$ cat src/rtl/imem_load_tx.sv
// Transmitter for the instruction-memory load protocol: serialises a 10-bit address
// and a 40-bit word as 7 strobed bytes on port a, then pulses imem_write.
module imem_load_tx #(
  parameter int PHASE_CYCLES = 4,
  parameter int ADR_WIDTH    = 10,
  parameter int WORD_WIDTH   = 40
) (
  input  logic                  clk_int,
  input  logic                  reset,
  input  logic                  start,
  input  logic [ADR_WIDTH-1:0]  adr,
  input  logic [WORD_WIDTH-1:0] data,
  input  logic                  mode_memload,
  output logic [7:0]            io_a_out,
  output logic                  imem_clock_out,
  output logic                  imem_write_out,
  output logic                  busy,
  output logic                  done,
  output logic                  aborted
);

  localparam logic [7:0] PH_LAST   = 8'(PHASE_CYCLES - 1);
  localparam logic [2:0] BYTE_LAST = 3'd6;

  typedef enum logic [2:0] {
    IDLE   = 3'd0,
    SETUP  = 3'd1,
    CLK_HI = 3'd2,
    CLK_LO = 3'd3,
    WRITE  = 3'd4,
    GAP    = 3'd5
  } state_t;

  state_t                  state_r, state_s;
  logic [7:0]              phase_r, phase_s;
  logic [2:0]              byte_r, byte_s;
  logic                    half_r, half_s;
  logic                    load_s, abort_s, phase_end_s;
  logic [ADR_WIDTH-1:0]    adr_r, adr_src_s;
  logic [WORD_WIDTH-1:0]   data_r, data_src_s;

  // Byte idx of the MSB-first frame {6'b0, adr, data}.
  function automatic logic [7:0] byte_sel(input logic [2:0] idx,
                                          input logic [ADR_WIDTH-1:0] a,
                                          input logic [WORD_WIDTH-1:0] d);
    logic [55:0] frame;
    frame = 56'({a, d});
    case (idx)
      3'd0:    byte_sel = frame[55:48];
      3'd1:    byte_sel = frame[47:40];
      3'd2:    byte_sel = frame[39:32];
      3'd3:    byte_sel = frame[31:24];
      3'd4:    byte_sel = frame[23:16];
      3'd5:    byte_sel = frame[15:8];
      3'd6:    byte_sel = frame[7:0];
      default: byte_sel = 8'h00;
    endcase
  endfunction

  // Next-state, counter and capture decode.
  always_comb begin
    state_s     = state_r;
    phase_s     = phase_r;
    byte_s      = byte_r;
    half_s      = half_r;
    load_s      = 1'b0;
    abort_s     = 1'b0;
    adr_src_s   = adr_r;
    data_src_s  = data_r;
    phase_end_s = (phase_r == PH_LAST);
    if (state_r == IDLE) begin
      if (start && mode_memload) begin
        load_s     = 1'b1;
        adr_src_s  = adr;
        data_src_s = data;
        state_s    = SETUP;
        phase_s    = 8'd0;
        byte_s     = 3'd0;
        half_s     = 1'b0;
      end else begin
        state_s = IDLE;
      end
    // The last GAP cycle has already signalled done, so a mode drop there is not an abort.
    end else if (!mode_memload && !((state_r == GAP) && phase_end_s)) begin
      abort_s = 1'b1;
      state_s = IDLE;
      phase_s = 8'd0;
      byte_s  = 3'd0;
      half_s  = 1'b0;
    end else if (!phase_end_s) begin
      phase_s = phase_r + 8'd1;
    end else begin
      phase_s = 8'd0;
      case (state_r)
        SETUP:  state_s = CLK_HI;
        CLK_HI: state_s = CLK_LO;
        CLK_LO: begin
          if (byte_r == BYTE_LAST) begin
            state_s = WRITE;
          end else begin
            byte_s  = byte_r + 3'd1;
            state_s = SETUP;
          end
        end
        // WRITE spans two phase-counter rounds so the 8-bit counter never overflows.
        WRITE: begin
          if (half_r) begin
            half_s  = 1'b0;
            state_s = GAP;
          end else begin
            half_s  = 1'b1;
          end
        end
        GAP: begin
          state_s = IDLE;
          byte_s  = 3'd0;
        end
        default: begin
          state_s = IDLE;
          byte_s  = 3'd0;
          half_s  = 1'b0;
        end
      endcase
    end
  end

  // State registers and outputs registered from the next-state decode.
  always_ff @(posedge clk_int) begin
    if (!reset) begin
      state_r        <= IDLE;
      phase_r        <= 8'd0;
      byte_r         <= 3'd0;
      half_r         <= 1'b0;
      adr_r          <= '0;
      data_r         <= '0;
      io_a_out       <= 8'h00;
      imem_clock_out <= 1'b0;
      imem_write_out <= 1'b0;
      busy           <= 1'b0;
      done           <= 1'b0;
      aborted        <= 1'b0;
    end else begin
      state_r        <= state_s;
      phase_r        <= phase_s;
      byte_r         <= byte_s;
      half_r         <= half_s;
      if (load_s) begin
        adr_r  <= adr;
        data_r <= data;
      end
      io_a_out       <= (state_s == IDLE) ? 8'h00 : byte_sel(byte_s, adr_src_s, data_src_s);
      imem_clock_out <= (state_s == CLK_HI);
      imem_write_out <= (state_s == WRITE);
      busy           <= (state_s != IDLE);
      done           <= (state_s == GAP) && (phase_s == PH_LAST);
      aborted        <= abort_s;
    end
  end

endmodule
$ cat config.mk
export PLATFORM = ihp-sg13g2
export DESIGN_NAME = imem_load_tx
export DESIGN_NICKNAME = d
export VERILOG_FILES = /design/src/rtl/imem_load_tx.sv
export SDC_FILE = /design/constraint.sdc
export NUM_CORES = 1
export LEC_CHECK = 0
export ABC_AREA = 1
export ABC_CLOCK_PERIOD_IN_PS = 1700
export BUFFER_PORTS_ARGS = -buffer_cell sg13g2_buf_2
export CAP_MARGIN = 40
export CORE_UTILIZATION = 50
export CTS_CLUSTER_DIAMETER = 120
export DETAILED_ROUTE_END_ITERATION = 10
export MAX_ROUTING_LAYER = Metal4
export PLACE_DENSITY = 0.73
export SETUP_SLACK_MARGIN = 0.05
export SYNTH_ARGS = -nofsm -noshare
export SYNTH_HDL_FRONTEND = slang
export SYNTH_SLANG_ARGS = --single-unit
$ cat constraint.sdc
create_clock -name clk_int -period 1.7 [get_ports clk_int]
set_input_delay 0.085 -clock clk_int [delete_from_list [all_inputs] [get_ports clk_int]]
set_output_delay 0.085 -clock clk_int [all_outputs]
set_load 0.01 [all_outputs]
==> metrics.cfg, run 1 <==
[hold_path]
holdPathStages = 3
min_from = data[32]
holdPathEnd = data_r[32]
worstHoldPathType = input port to flip-flop

[setup_path]
crit_chain = nand2_2 > inv_2 > nand2_2 > nor2_2 > inv_2 > nor2b_2 > nand3_1 > a21oi_2 > nand2_2 > nor2_2 > buf_1 > nand3_1 > nand3_1 > nor2_1 > nor2_1
cp_top_family = simple AND/OR/NAND/NOR gates
crit_type = flip-flop to flip-flop
rr_startpoint = phase_r[1]
cp.required_ns = 1.90
cp_slowest_cell = dfrbpq_2
endpoint_kind = flip-flop
critPathBufInv = 3
cp.arrival_ns = 1.77
cp_max_fo = 5
cp_slowest_stage_delay_ns = 0.20
cp-start-kind = flip-flop
rr_worst_depth = 15
rr_endpoint = io_a_out[2]
rrSetupSlack_ns = 0.13

[detailed_routing]
wl_metal4_um = 841
metal3_length_um = 6464
metal2Wirelength_um = 8272
drc = 0
vias = 3949
drtIter0Drc = 205
routed_wl_um = 15580
drt_pre_antenna_iters = 4
vias_per_cell = 5.196
avgRoutedWirePerCell_um = 20.50
ant_nets = 0

[final_layout]
fin_nets = 814
multi_input_area_um2 = 3213
area_growth_pct = 32.43
regArea_um2 = 3834
drive_above_1_share = 0.1882
fill_cells = 718
antennaDiodeCount = 0

[grt]
grtUsageTotal = 0.1144
overflow = 0
antenna_found_initial = 0
grt_first_pass_wirelength_um = 24030
grt_max_degree = 17
grt_pass1_vias = 3903

[die]
num_rows = 32
n_tap_cell = 0
start_util = 0.5127
ios = 67
core-area_um2 = 14860
dieWidth_um = 158.5
dieArea_um2 = 25110
die_h_um = 158.5

[clock_network]
cts_tree = built
htreeDepth = 4
cts_root_buf = buf_4
cts_sinks = 78
numCtsBuffers = 17
clk_path_buf_depth = 2
cts.clk_slew.worst_paths_ns = 0.03
clk_latency_ns = 0.33

[timing]
maxSlewHeadroom = 0.9256
hold_viol_final = 0
rsz0062_at_grt = true
max_clock_freq_mhz = 635.4
fin_crit_ns = 1.574
finalClockSkew_ns = 0.003220
timing.final.crit_share = 0.9257
fin_ws_ns = 0.1263
drv_fanout = 1
worst_pin_slew_ns = 0.1865
setup_viol = 0
drv_slew = 0

[logic_synthesis]
ys_warn_count = 1
synthTopCellsByArea = dfrbpq_1, nor2_1, o21ai_1, nand2b_1, nand3_1
synth_common_cells = nor2_1, dfrbpq_1, o21ai_1
synth_top_area_cell = dfrbpq_1
syn_inst = 515
yosysUniqueCellTypes = 28
ys.flop_type = dfrbpq_1
syn_area_um2 = 7620
yosysSeqAreaShare = 0.5014
synth_top_area_share = 0.5014
yosysMostFrequentCell = nor2_1
ys_ff_latch = 78
synth_area_per_cell_um2 = 14.80

[pwr]
p_comb_frac = 0.091
p_leak_nw = 363.8
ir_worst_vdd_mv = 5.308
power_density_nw_per_um2 = 411.9
p_sw_frac = 0.1644
clockPowerShare = 0.284
intPower_mw = 3.473
p_sw_mw = 0.6836
pwr-share-seq = 0.625
power.total_mw = 4.157

[outcome]
outcome = finished, violations left
failed_checks = max-fanout violations

[job]
drv_cap = 0

[placed_design]
gp_congestion = 0.6164
dp_hpwl_um = 11890
port_buffers = 66
pre_cts_slack_ns = -0.005134

## worst max path at each step
stage | cells after the start | to | from
3_5_place_dp | 15 | io_a_out[2] | phase_r[0]
5_1_grt | 15 | io_a_out[2] | phase_r[1]
3_3_place_gp | 15 | io_a_out[0] | phase_r[0]
2_1_floorplan | 17 | io_a_out[0] | phase_r[0]
4_1_cts | 15 | io_a_out[0] | phase_r[0]
6_report | 15 | io_a_out[2] | phase_r[1]
## through the flow
step / instances / hold slack [ns] / instance area (um2) / util / TNS (ns)
3_5_place_dp: 681 / 0.2675 / 8881 / 0.5975 / -0.009262
6_report: 760 / 0.01564 / 10090 / 0.6790 / 0
5_1_grt: 760 / 0.001291 / 10090 / 0.6790 / -0.06651
3_3_place_gp: 681 / 0.2637 / 8881 / 0.5975 / 0
4_1_cts: 728 / 0.0003685 / 9738 / 0.6552 / 0
2_1_floorplan: 592 / 0.1763 / 8179 / - / 0
## tightest hold or removal path, stage by stage
cell and delay, ns:
buf_2 0.06, o21ai_1 0.13, nor2_1 0.04
## sequential cells by signal, indices dropped and copies added (netlist names)
register,cells
half_r,1
data_r,40
aborted,1
busy,1
imem_clock_out,1
imem_write_out,1
state_r,3
adr_r,10
phase_r,8
done,1
io_a_out,8
byte_r,3
## timing repair
action,CTS,global route
setup endpoints to repair,8,8
resized for setup,2,28
hold endpoints to repair,28,1
hold buffers,27,1
pin swaps,1,25
setup buffers,1,31
## metal layers
layer,global-route usage,vias up,share of wire
Metal1,-,2131,-
Metal4,0,0,0.054
Metal3,0.1244,118,0.41
Metal5,-,-,0
Metal2,0.2155,1700,0.53
## cell usage in the layout (no fill, tap or decap), types with 3 or more instances in the layout
cell type	n
nor3_1	3
a21oi_2	3
a22oi_1	6
nor2_2	10
buf_2	78
tiehi	78
buf_4	5
nor2_1	89
nand3_1	51
dlygate4sd3_1	28
a21oi_1	5
nand3b_1	22
and2_1	4
buf_8	20
inv_2	4
dfrbpq_2	7
nand2b_1	51
dfrbpq_1	71
o21ai_1	58
nand2_2	13
inv_1	46
buf_1	65
nand2_1	27
nor2b_1	5
## power by group through the flow
stage          clock network (mW)  registers (mW)  logic (mW)
5_1_grt                      1.29            2.60       0.427
4_1_cts                      1.21            2.60       0.365
3_3_place_gp                    0            2.62       0.320
3_5_place_dp                    0            2.62       0.325
2_1_floorplan                   0            2.62       0.207
6_report                     1.18            2.60       0.380
## layout make-up
cell class / count / share of cell area
Clock buffer: 17 / 0.03883
Inverter: 49 / 0.02841
Multi-Input combinational cell: 357 / 0.3184
Sequential cell: 78 / 0.3799
Timing Repair Buffer: 179 / 0.1773
Clock inverter: 2 / 0.001079
Tie cell: 78 / 0.05609
## cells by family (layout without fill, tap and decap cells)
logic type | count (synthesis) | after routing | synth area share
AO/OA/AOI/OAI | 72 | 72 | 0.08854
other | 1 | 78 | 0.0009524
flip-flops | 78 | 78 | 0.5014
buffers and inverters | 79 | 247 | 0.08095
AND/OR/NAND/NOR | 281 | 281 | 0.3205
XOR/XNOR | 4 | 4 | 0.007619
Power figures use the tool's default switching activity.
==> inputs of run 2 (changes only) <==
--- a/config.mk
+++ b/config.mk
@@ -5,10 +5,10 @@
 export SDC_FILE = /design/constraint.sdc
 export NUM_CORES = 1
 export LEC_CHECK = 0
-export ABC_AREA = 1
 export ABC_CLOCK_PERIOD_IN_PS = 1700
 export BUFFER_PORTS_ARGS = -buffer_cell sg13g2_buf_2
 export CAP_MARGIN = 40
+export CORE_MARGIN = 18
 export CORE_UTILIZATION = 50
 export CTS_CLUSTER_DIAMETER = 120
 export DETAILED_ROUTE_END_ITERATION = 10
==> metrics.cfg, run 2 <==
[setup_path]
cp_max_fo = 7  ; +2
cp-start-kind = flip-flop
crit_type = flip-flop to flip-flop
rr_startpoint = phase_r[7]
rr_endpoint = io_a_out[6]
cpMostUsedCell = a221oi_1
cp.arrival_ns = 1.80  ; +0.03 ns
cp.required_ns = 1.89  ; about the same
cp_slowest_cell = or4_1
rr_worst_depth = 10  ; -5
endpoint_kind = flip-flop
rrSetupSlack_ns = 0.09  ; -0.04 ns
crit_chain = or4_1 > nor3_2 > buf_8 > nand2_1 > a221oi_1 > buf_1 > mux2_1 > nor3_1 > or2_2 > a221oi_1
cp_slowest_stage_delay_ns = 0.23  ; +0.03 ns

[clock_network]
cts.clk_slew.worst_paths_ns = 0.03  ; about the same
cts_sinks = 78  ; unchanged
htreeDepth = 4  ; unchanged
cts_root_buf = buf_4
clk_latency_ns = 0.33  ; about the same
numCtsBuffers = 17  ; unchanged
clk_path_buf_depth = 2  ; unchanged
cts_tree = built

[logic_synthesis]
ys_warn_count = 1  ; unchanged
synth_area_per_cell_um2 = 16.28  ; +10%
ys.flop_type = dfrbpq_1
synth_top_area_share = 0.4940  ; -0.007408
yosysUniqueCellTypes = 34  ; +21%
syn_area_um2 = 7735  ; +1.5%
synth_common_cells = dfrbpq_1, nand2_1, a21oi_1
ys_ff_latch = 78  ; unchanged
yosysSeqAreaShare = 0.4940  ; -0.007408
syn_inst = 475  ; -7.8%
synth_top_area_cell = dfrbpq_1
yosysMostFrequentCell = dfrbpq_1
synthTopCellsByArea = dfrbpq_1, nand2_1, mux2_1, a21oi_1, and2_1

[final_layout]
drive_above_1_share = 0.1758  ; -0.01237
fin_nets = 748  ; -8.1%
multi_input_area_um2 = 3438  ; +7.0%
final_cell_mix = tiehi, buf_2, nand2_1, dfrbpq_1, buf_1
antennaDiodeCount = 0  ; unchanged
fin_cells = 694  ; -8.7%
layout_commonest_cell = tiehi
area_growth_pct = 29.60
regArea_um2 = 3830  ; about the same
regMostFlops = data_r
largest_reg_flops = 40  ; unchanged
top_regs = data_r: 40 flops, adr_r: 10 flops
fill_cells = 750  ; +4.5%
utilization = 0.6692  ; -0.009745

[pwr]
power_density_nw_per_um2 = 406.1  ; -1.4%
p_sw_mw = 0.6432  ; -5.9%
p_comb_frac = 0.078  ; -0.013
p_sw_frac = 0.1580  ; -0.006443
ir_worst_vdd_mv = 12.60  ; +140%
p_leak_nw = 370.5  ; +1.8%
power.total_mw = 4.071  ; -2.1%
pwr-share-seq = 0.632  ; +0.007
intPower_mw = 3.428  ; -1.3%
clockPowerShare = 0.289  ; +0.005

[hold_path]
holdPathStages = 3  ; unchanged
worstHoldPathType = input port to flip-flop
min_from = adr[1]
holdPathEnd = adr_r[1]

[job]
drv_cap = 0  ; unchanged

[grt]
antenna_found_initial = 0  ; unchanged
grt_pass1_vias = 4040  ; +3.5%
grtUsagemetal4 = 0.003016  ; +0.003016
grt.busiest_layer = Metal2
grt_first_pass_wirelength_um = 24870  ; +3.5%
use_metal3 = 0.1294  ; +0.005010
grt_max_degree = 17  ; unchanged
grtUsageTotal = 0.1167  ; +0.002373
metal2_usage = 0.2138  ; -0.001734
overflow = 0  ; unchanged

[die]
ios = 67  ; unchanged
dieArea_um2 = 25720  ; +2.4%
dieWidth_um = 160.4  ; +1.2%
num_rows = 32  ; unchanged
n_tap_cell = 0  ; unchanged
core-area_um2 = 14980  ; +0.78%
die_h_um = 160.4  ; +1.2%
start_util = 0.5164  ; +0.003656

[timing]
hold_viol_final = 0  ; unchanged
finalClockSkew_ns = 0.004784  ; +0.001563 ns
worst_pin_slew_ns = 0.2359  ; +0.04935 ns
rsz0062_at_grt = true
drv_fanout = 1  ; unchanged
maxSlewHeadroom = 0.9059  ; -0.01968
timing.final.crit_share = 0.9473  ; +0.02161
drv_slew = 0  ; unchanged
max_clock_freq_mhz = 620.9  ; -2.3%
fin_crit_ns = 1.610  ; +0.03673 ns
setup_viol = 0  ; unchanged

[placed_design]
port_buffers = 66  ; unchanged
dp_hpwl_um = 12050  ; +1.3%
dp_cells = 637  ; -6.5%
gp_congestion = 0.6285  ; +2.0%

[detailed_routing]
drt_pre_antenna_iters = 4  ; unchanged
vias_per_cell = 5.513  ; +6.1%
avgRoutedWirePerCell_um = 22.59  ; +10%
routed_wl_um = 15680  ; +0.63%
vias = 3826  ; -3.1%
ant_nets = 0  ; unchanged
drtIter0Drc = 278  ; +36%
drc = 0  ; unchanged

[outcome]
failed_checks = max-fanout violations
outcome = finished, violations left

## run 2: routing by layer
| metal | routed length (um) | part of all wire | vias to the layer above |
|---|---|---|---|
| Metal2 | 8138 | 0.52 | 1654 |
| Metal3 | 6877 | 0.44 | 125 |
| Metal4 | 659 | 0.042 | 0 |
| Metal5 | 0 | 0 | - |
| Metal1 | - | - | 2047 |
## run 2: area by class of cell
class / instances / area share
tie: 78 / 0.05647
sequential: 78 / 0.3821
multi-input combinational: 341 / 0.3430
clock buffer: 17 / 0.03909
inverter: 16 / 0.008688
timing repair buffer: 162 / 0.1696
clock inverter: 2 / 0.001086
## run 2: repair_timing
action                                  4_1_cts  5_1_grt
hold endpoints to repair                     30        0
resized for setup                             7       19
pin swaps                                     2       16
setup buffers                                 1       10
endpoints found under the setup margin        8       20
hold buffers                                 27        0
## run 2: worst max path at each step
stage	start	to	slack, ns	cells after the start
2_1_floorplan	phase_r[7]	io_a_out[6]	0.17	11
3_3_place_gp	phase_r[4]	io_a_out[6]	0.06	9
3_5_place_dp	phase_r[4]	io_a_out[2]	-0.01	9
4_1_cts	phase_r[4]	io_a_out[2]	0.04	9
5_1_grt	phase_r[7]	io_a_out[6]	-0.03	10
6_report	phase_r[7]	io_a_out[6]	0.09	10
## run 2: worst max-delay path: cells and delay by family, from the launching register on
family	cells	cell delay (ns)
AO/OA/AOI/OAI	2	0.30
AND/OR/NAND/NOR	5	0.64
multiplexers	1	0.11
buffers and inverters	2	0.24
flip-flops	1	0.18
## run 2: power groups by stage
stage,sequential (mW),combinational (mW),clock (mW)
after detailed placement,2.60,0.274,0
after floorplan,2.59,0.171,0
after global routing,2.58,0.357,1.27
final,2.57,0.320,1.18
after global placement,2.60,0.268,0
after CTS,2.57,0.313,1.20
## run 2: per-stage QoR
| step | instance area [um2] | setup WS, ns | hold slack, ns | TNS (ns) |
|---|---|---|---|---|
| 2_1_floorplan | 8294 | 0.1725 | 0.1844 | 0 |
| 3_3_place_gp | 8990 | 0.06265 | 0.2564 | 0 |
| 3_5_place_dp | 8990 | -0.01465 | 0.2611 | -0.01465 |
| 4_1_cts | 9863 | 0.04049 | 0.0007750 | 0 |
| 5_1_grt | 10020 | -0.02778 | 0.002460 | -0.05180 |
| 6_report | 10020 | 0.08956 | 0.005173 | 0 |
## run 2: kinds of logic after synthesis
group,synth area share
xor gates and xnor gates,0.003753
and+or+nand+nor,0.2365
other,0.0009383
muxes,0.07812
buffers and inverters,0.06357
DFF,0.4940
AOI/OAI and AO/OA,0.1231
==> inputs of run 3 (changes only) <==
--- a/config.mk
+++ b/config.mk
@@ -5,7 +5,8 @@
 export SDC_FILE = /design/constraint.sdc
 export NUM_CORES = 1
 export LEC_CHECK = 0
-export ABC_CLOCK_PERIOD_IN_PS = 1700
+export ABC_AREA = 1
+export ABC_CLOCK_PERIOD_IN_PS = 1950
 export BUFFER_PORTS_ARGS = -buffer_cell sg13g2_buf_2
 export CAP_MARGIN = 40
 export CORE_MARGIN = 18
@@ -13,7 +14,7 @@
 export CTS_CLUSTER_DIAMETER = 120
 export DETAILED_ROUTE_END_ITERATION = 10
 export MAX_ROUTING_LAYER = Metal4
-export PLACE_DENSITY = 0.73
+export PLACE_DENSITY = 0.84
 export SETUP_SLACK_MARGIN = 0.05
 export SYNTH_ARGS = -nofsm -noshare
 export SYNTH_HDL_FRONTEND = slang
==> constraint.sdc (replaced) <==
create_clock -name clk_int -period 1.95 [get_ports clk_int]
set_input_delay 0.0975 -clock clk_int [delete_from_list [all_inputs] [get_ports clk_int]]
set_output_delay 0.0975 -clock clk_int [all_outputs]
set_load 0.01 [all_outputs]
==> metrics.cfg, run 3 (synthesized netlist as in run 1, its figures left out) <==
[grt]
grt_max_degree = 17  ; unchanged
grt_pass1_vias = 3878  ; -4.0%
grtUsageTotal = 0.1128  ; -0.003959
grt_first_pass_wirelength_um = 23710  ; -4.7%
antenna_found_initial = 0  ; unchanged
overflow = 0  ; unchanged

[placed_design]
dp_cells = 672  ; +5.5%
gp_congestion = 0.6316  ; +0.49%
dp_hpwl_um = 11910  ; -1.1%
port_buffers = 66  ; unchanged

[final_layout]
fin_cells = 716  ; +3.2%
antennaDiodeCount = 0  ; unchanged
final_cell_mix = nor2_1, dfrbpq_1, tiehi, buf_2, o21ai_1
multi_input_area_um2 = 3179  ; -7.5%
fin_nets = 770  ; +2.9%
layout_commonest_cell = nor2_1
drive_above_1_share = 0.1592  ; -0.01657
regArea_um2 = 3821  ; -0.24%
area_growth_pct = 25.38
regMostFlops = data_r
fill_cells = 766  ; +2.1%
top_regs = data_r: 40 flops, adr_r: 10 flops
largest_reg_flops = 40  ; unchanged

[timing]
hold_viol_final = 0  ; unchanged
worst_pin_slew_ns = 0.2215  ; -0.01441 ns
finalClockSkew_ns = 0.009195  ; +0.004411 ns
timing.final.crit_share = 0.8784  ; -0.06891
drv_fanout = 1  ; unchanged
setup_tns_ns = 0  ; unchanged
rsz0062_at_grt = false
setup_viol = 0  ; unchanged
max_clock_freq_mhz = 583.8  ; -6.0%
fin_crit_ns = 1.713  ; +0.1025 ns
maxSlewHeadroom = 0.9117  ; +0.005747
drv_slew = 0  ; unchanged

[detailed_routing]
avgRoutedWirePerCell_um = 20.57  ; -8.9%
vias_per_cell = 5.348  ; -3.0%
vias = 3829  ; +0.078%
ant_nets = 0  ; unchanged
drtIter0Drc = 222  ; -20%
drt_pre_antenna_iters = 4  ; unchanged
routed_wl_um = 14730  ; -6.0%
drc = 0  ; unchanged

[setup_path]
cp-start-kind = flip-flop
crit_chain = nand2_2 > inv_2 > nand2_2 > nor2_2 > nand2_2 > nand2_2 > nand2_2 > nor2_1 > nand2_1 > nand2_2 > nor2b_2 > buf_1 > nand3_1 > nand3_1 > nor2_1 > nor2_1
cp_top_family = simple AND/OR/NAND/NOR gates
crit_type = flip-flop to flip-flop
cp_slowest_cell = dfrbpq_1
cp.required_ns = 2.16  ; +0.27 ns
cp_slowest_stage_delay_ns = 0.22  ; about the same
cp_max_fo = 7  ; unchanged
cpMostUsedCell = nand2_2
critPathBufInv = 2  ; unchanged
endpoint_kind = flip-flop
cp.arrival_ns = 1.92  ; +0.12 ns

[outcome]
failed_checks = max-fanout violations
outcome = finished, violations left

[die]
ios = 67  ; unchanged
dieWidth_um = 159.5  ; -0.57%
n_tap_cell = 0  ; unchanged
start_util = 0.5127  ; -0.003656
die_h_um = 159.5  ; -0.57%
dieArea_um2 = 25430  ; -1.1%
num_rows = 32  ; unchanged
core-area_um2 = 14860  ; -0.78%

[clock_network]
cts_sinks = 78  ; unchanged
cts_tree = built
cts_root_buf = buf_4
cts.clk_slew.worst_paths_ns = 0.03  ; about the same
htreeDepth = 4  ; unchanged
clk_path_buf_depth = 2  ; unchanged
clk_latency_ns = 0.34  ; about the same
numCtsBuffers = 17  ; unchanged

[pwr]
p_leak_nw = 386.2  ; +4.2%
power_density_nw_per_um2 = 376.9  ; -7.2%
ir_worst_vdd_mv = 6.640  ; -47%

[job]
drv_cap = 0  ; unchanged

[hold_path]
worstHoldPathType = input port to flip-flop

[run 3: cell count changes in the layout (fill, tap and decap cells not counted), moves of 31 or more]
cell,previous run,this run
o21ai_1,27,58
a21oi_1,44,6
nor2_1,35,93
nand2b_1,8,51
nand3_1,14,51
nand2_1,74,31
[run 3: area by class of cell]
class,count,share of cell area
clock buffer,17,0.04102
clock inverter,2,0.001139
inverter,49,0.03000
multi-input combinational,357,0.3327
sequential,78,0.3999
tie,78,0.05925
timing repair buffer,135,0.1360
[run 3: layer usage]
layer   vias to the layer above  wire length [um]  global-route usage
Metal2                     1681              7938              0.2131
Metal5                        -                 0                   -
Metal4                        0               670            0.001247
Metal1                     2043                 -                   -
Metal3                      105              6118              0.1213
[run 3: what timing repair did]
| item | 4_1_cts | 5_1_grt |
|---|---|---|
| endpoints found under the hold margin | 11 | 9 |
| setup buffers | 0 | 6 |
| setup endpoints to repair | 0 | 8 |
| gates resized for setup | 0 | 6 |
| hold buffers | 10 | 9 |
[run 3: worst register-to-register path, delay by kind of cell (launching register included)]
family                 cells  stage delay, ns
buffers and inverters      2            0.18
DFF                        1            0.22
and+or+nand+nor           14            1.18
[run 3: path summary, 6_finish.rpt]
path | startpoint | endpoint | slack, ns | depth (start not counted)
max reg2reg | phase_r[0] | io_a_out[3] | 0.24 | 16
min reg2reg | half_r | half_r | 0.33 | 2
max | phase_r[0] | io_a_out[3] | 0.24 | 16
min | data[39] | data_r[39] | 0.02 | 3
[run 3: stage by stage]
step / power (mW) / cell area, um2 / hold WS [ns] / worst slack (ns) / utilization
4_1_cts: 3.614 / 9351 / 0.0001070 / 0.1113 / 0.6292
6_report: 3.602 / 9555 / 0.01663 / 0.2371 / 0.6428
2_1_floorplan: 2.462 / 8179 / 0.1888 / 0.4910 / -
3_3_place_gp: 2.554 / 8785 / 0.2813 / 0.2258 / 0.5911
5_1_grt: 3.739 / 9555 / -0.001996 / 0.05638 / 0.6428
3_5_place_dp: 2.563 / 8785 / 0.2889 / 0.1406 / 0.5911
[run 3: report_power, final]
| part | total, mW | internal, mW | switching, mW |
|---|---|---|---|
| combinational | 0.305 | 0.134 | 0.170 |
| sequential | 2.26 | 2.25 | 0.0116 |
| clock | 1.03 | 0.621 | 0.411 |
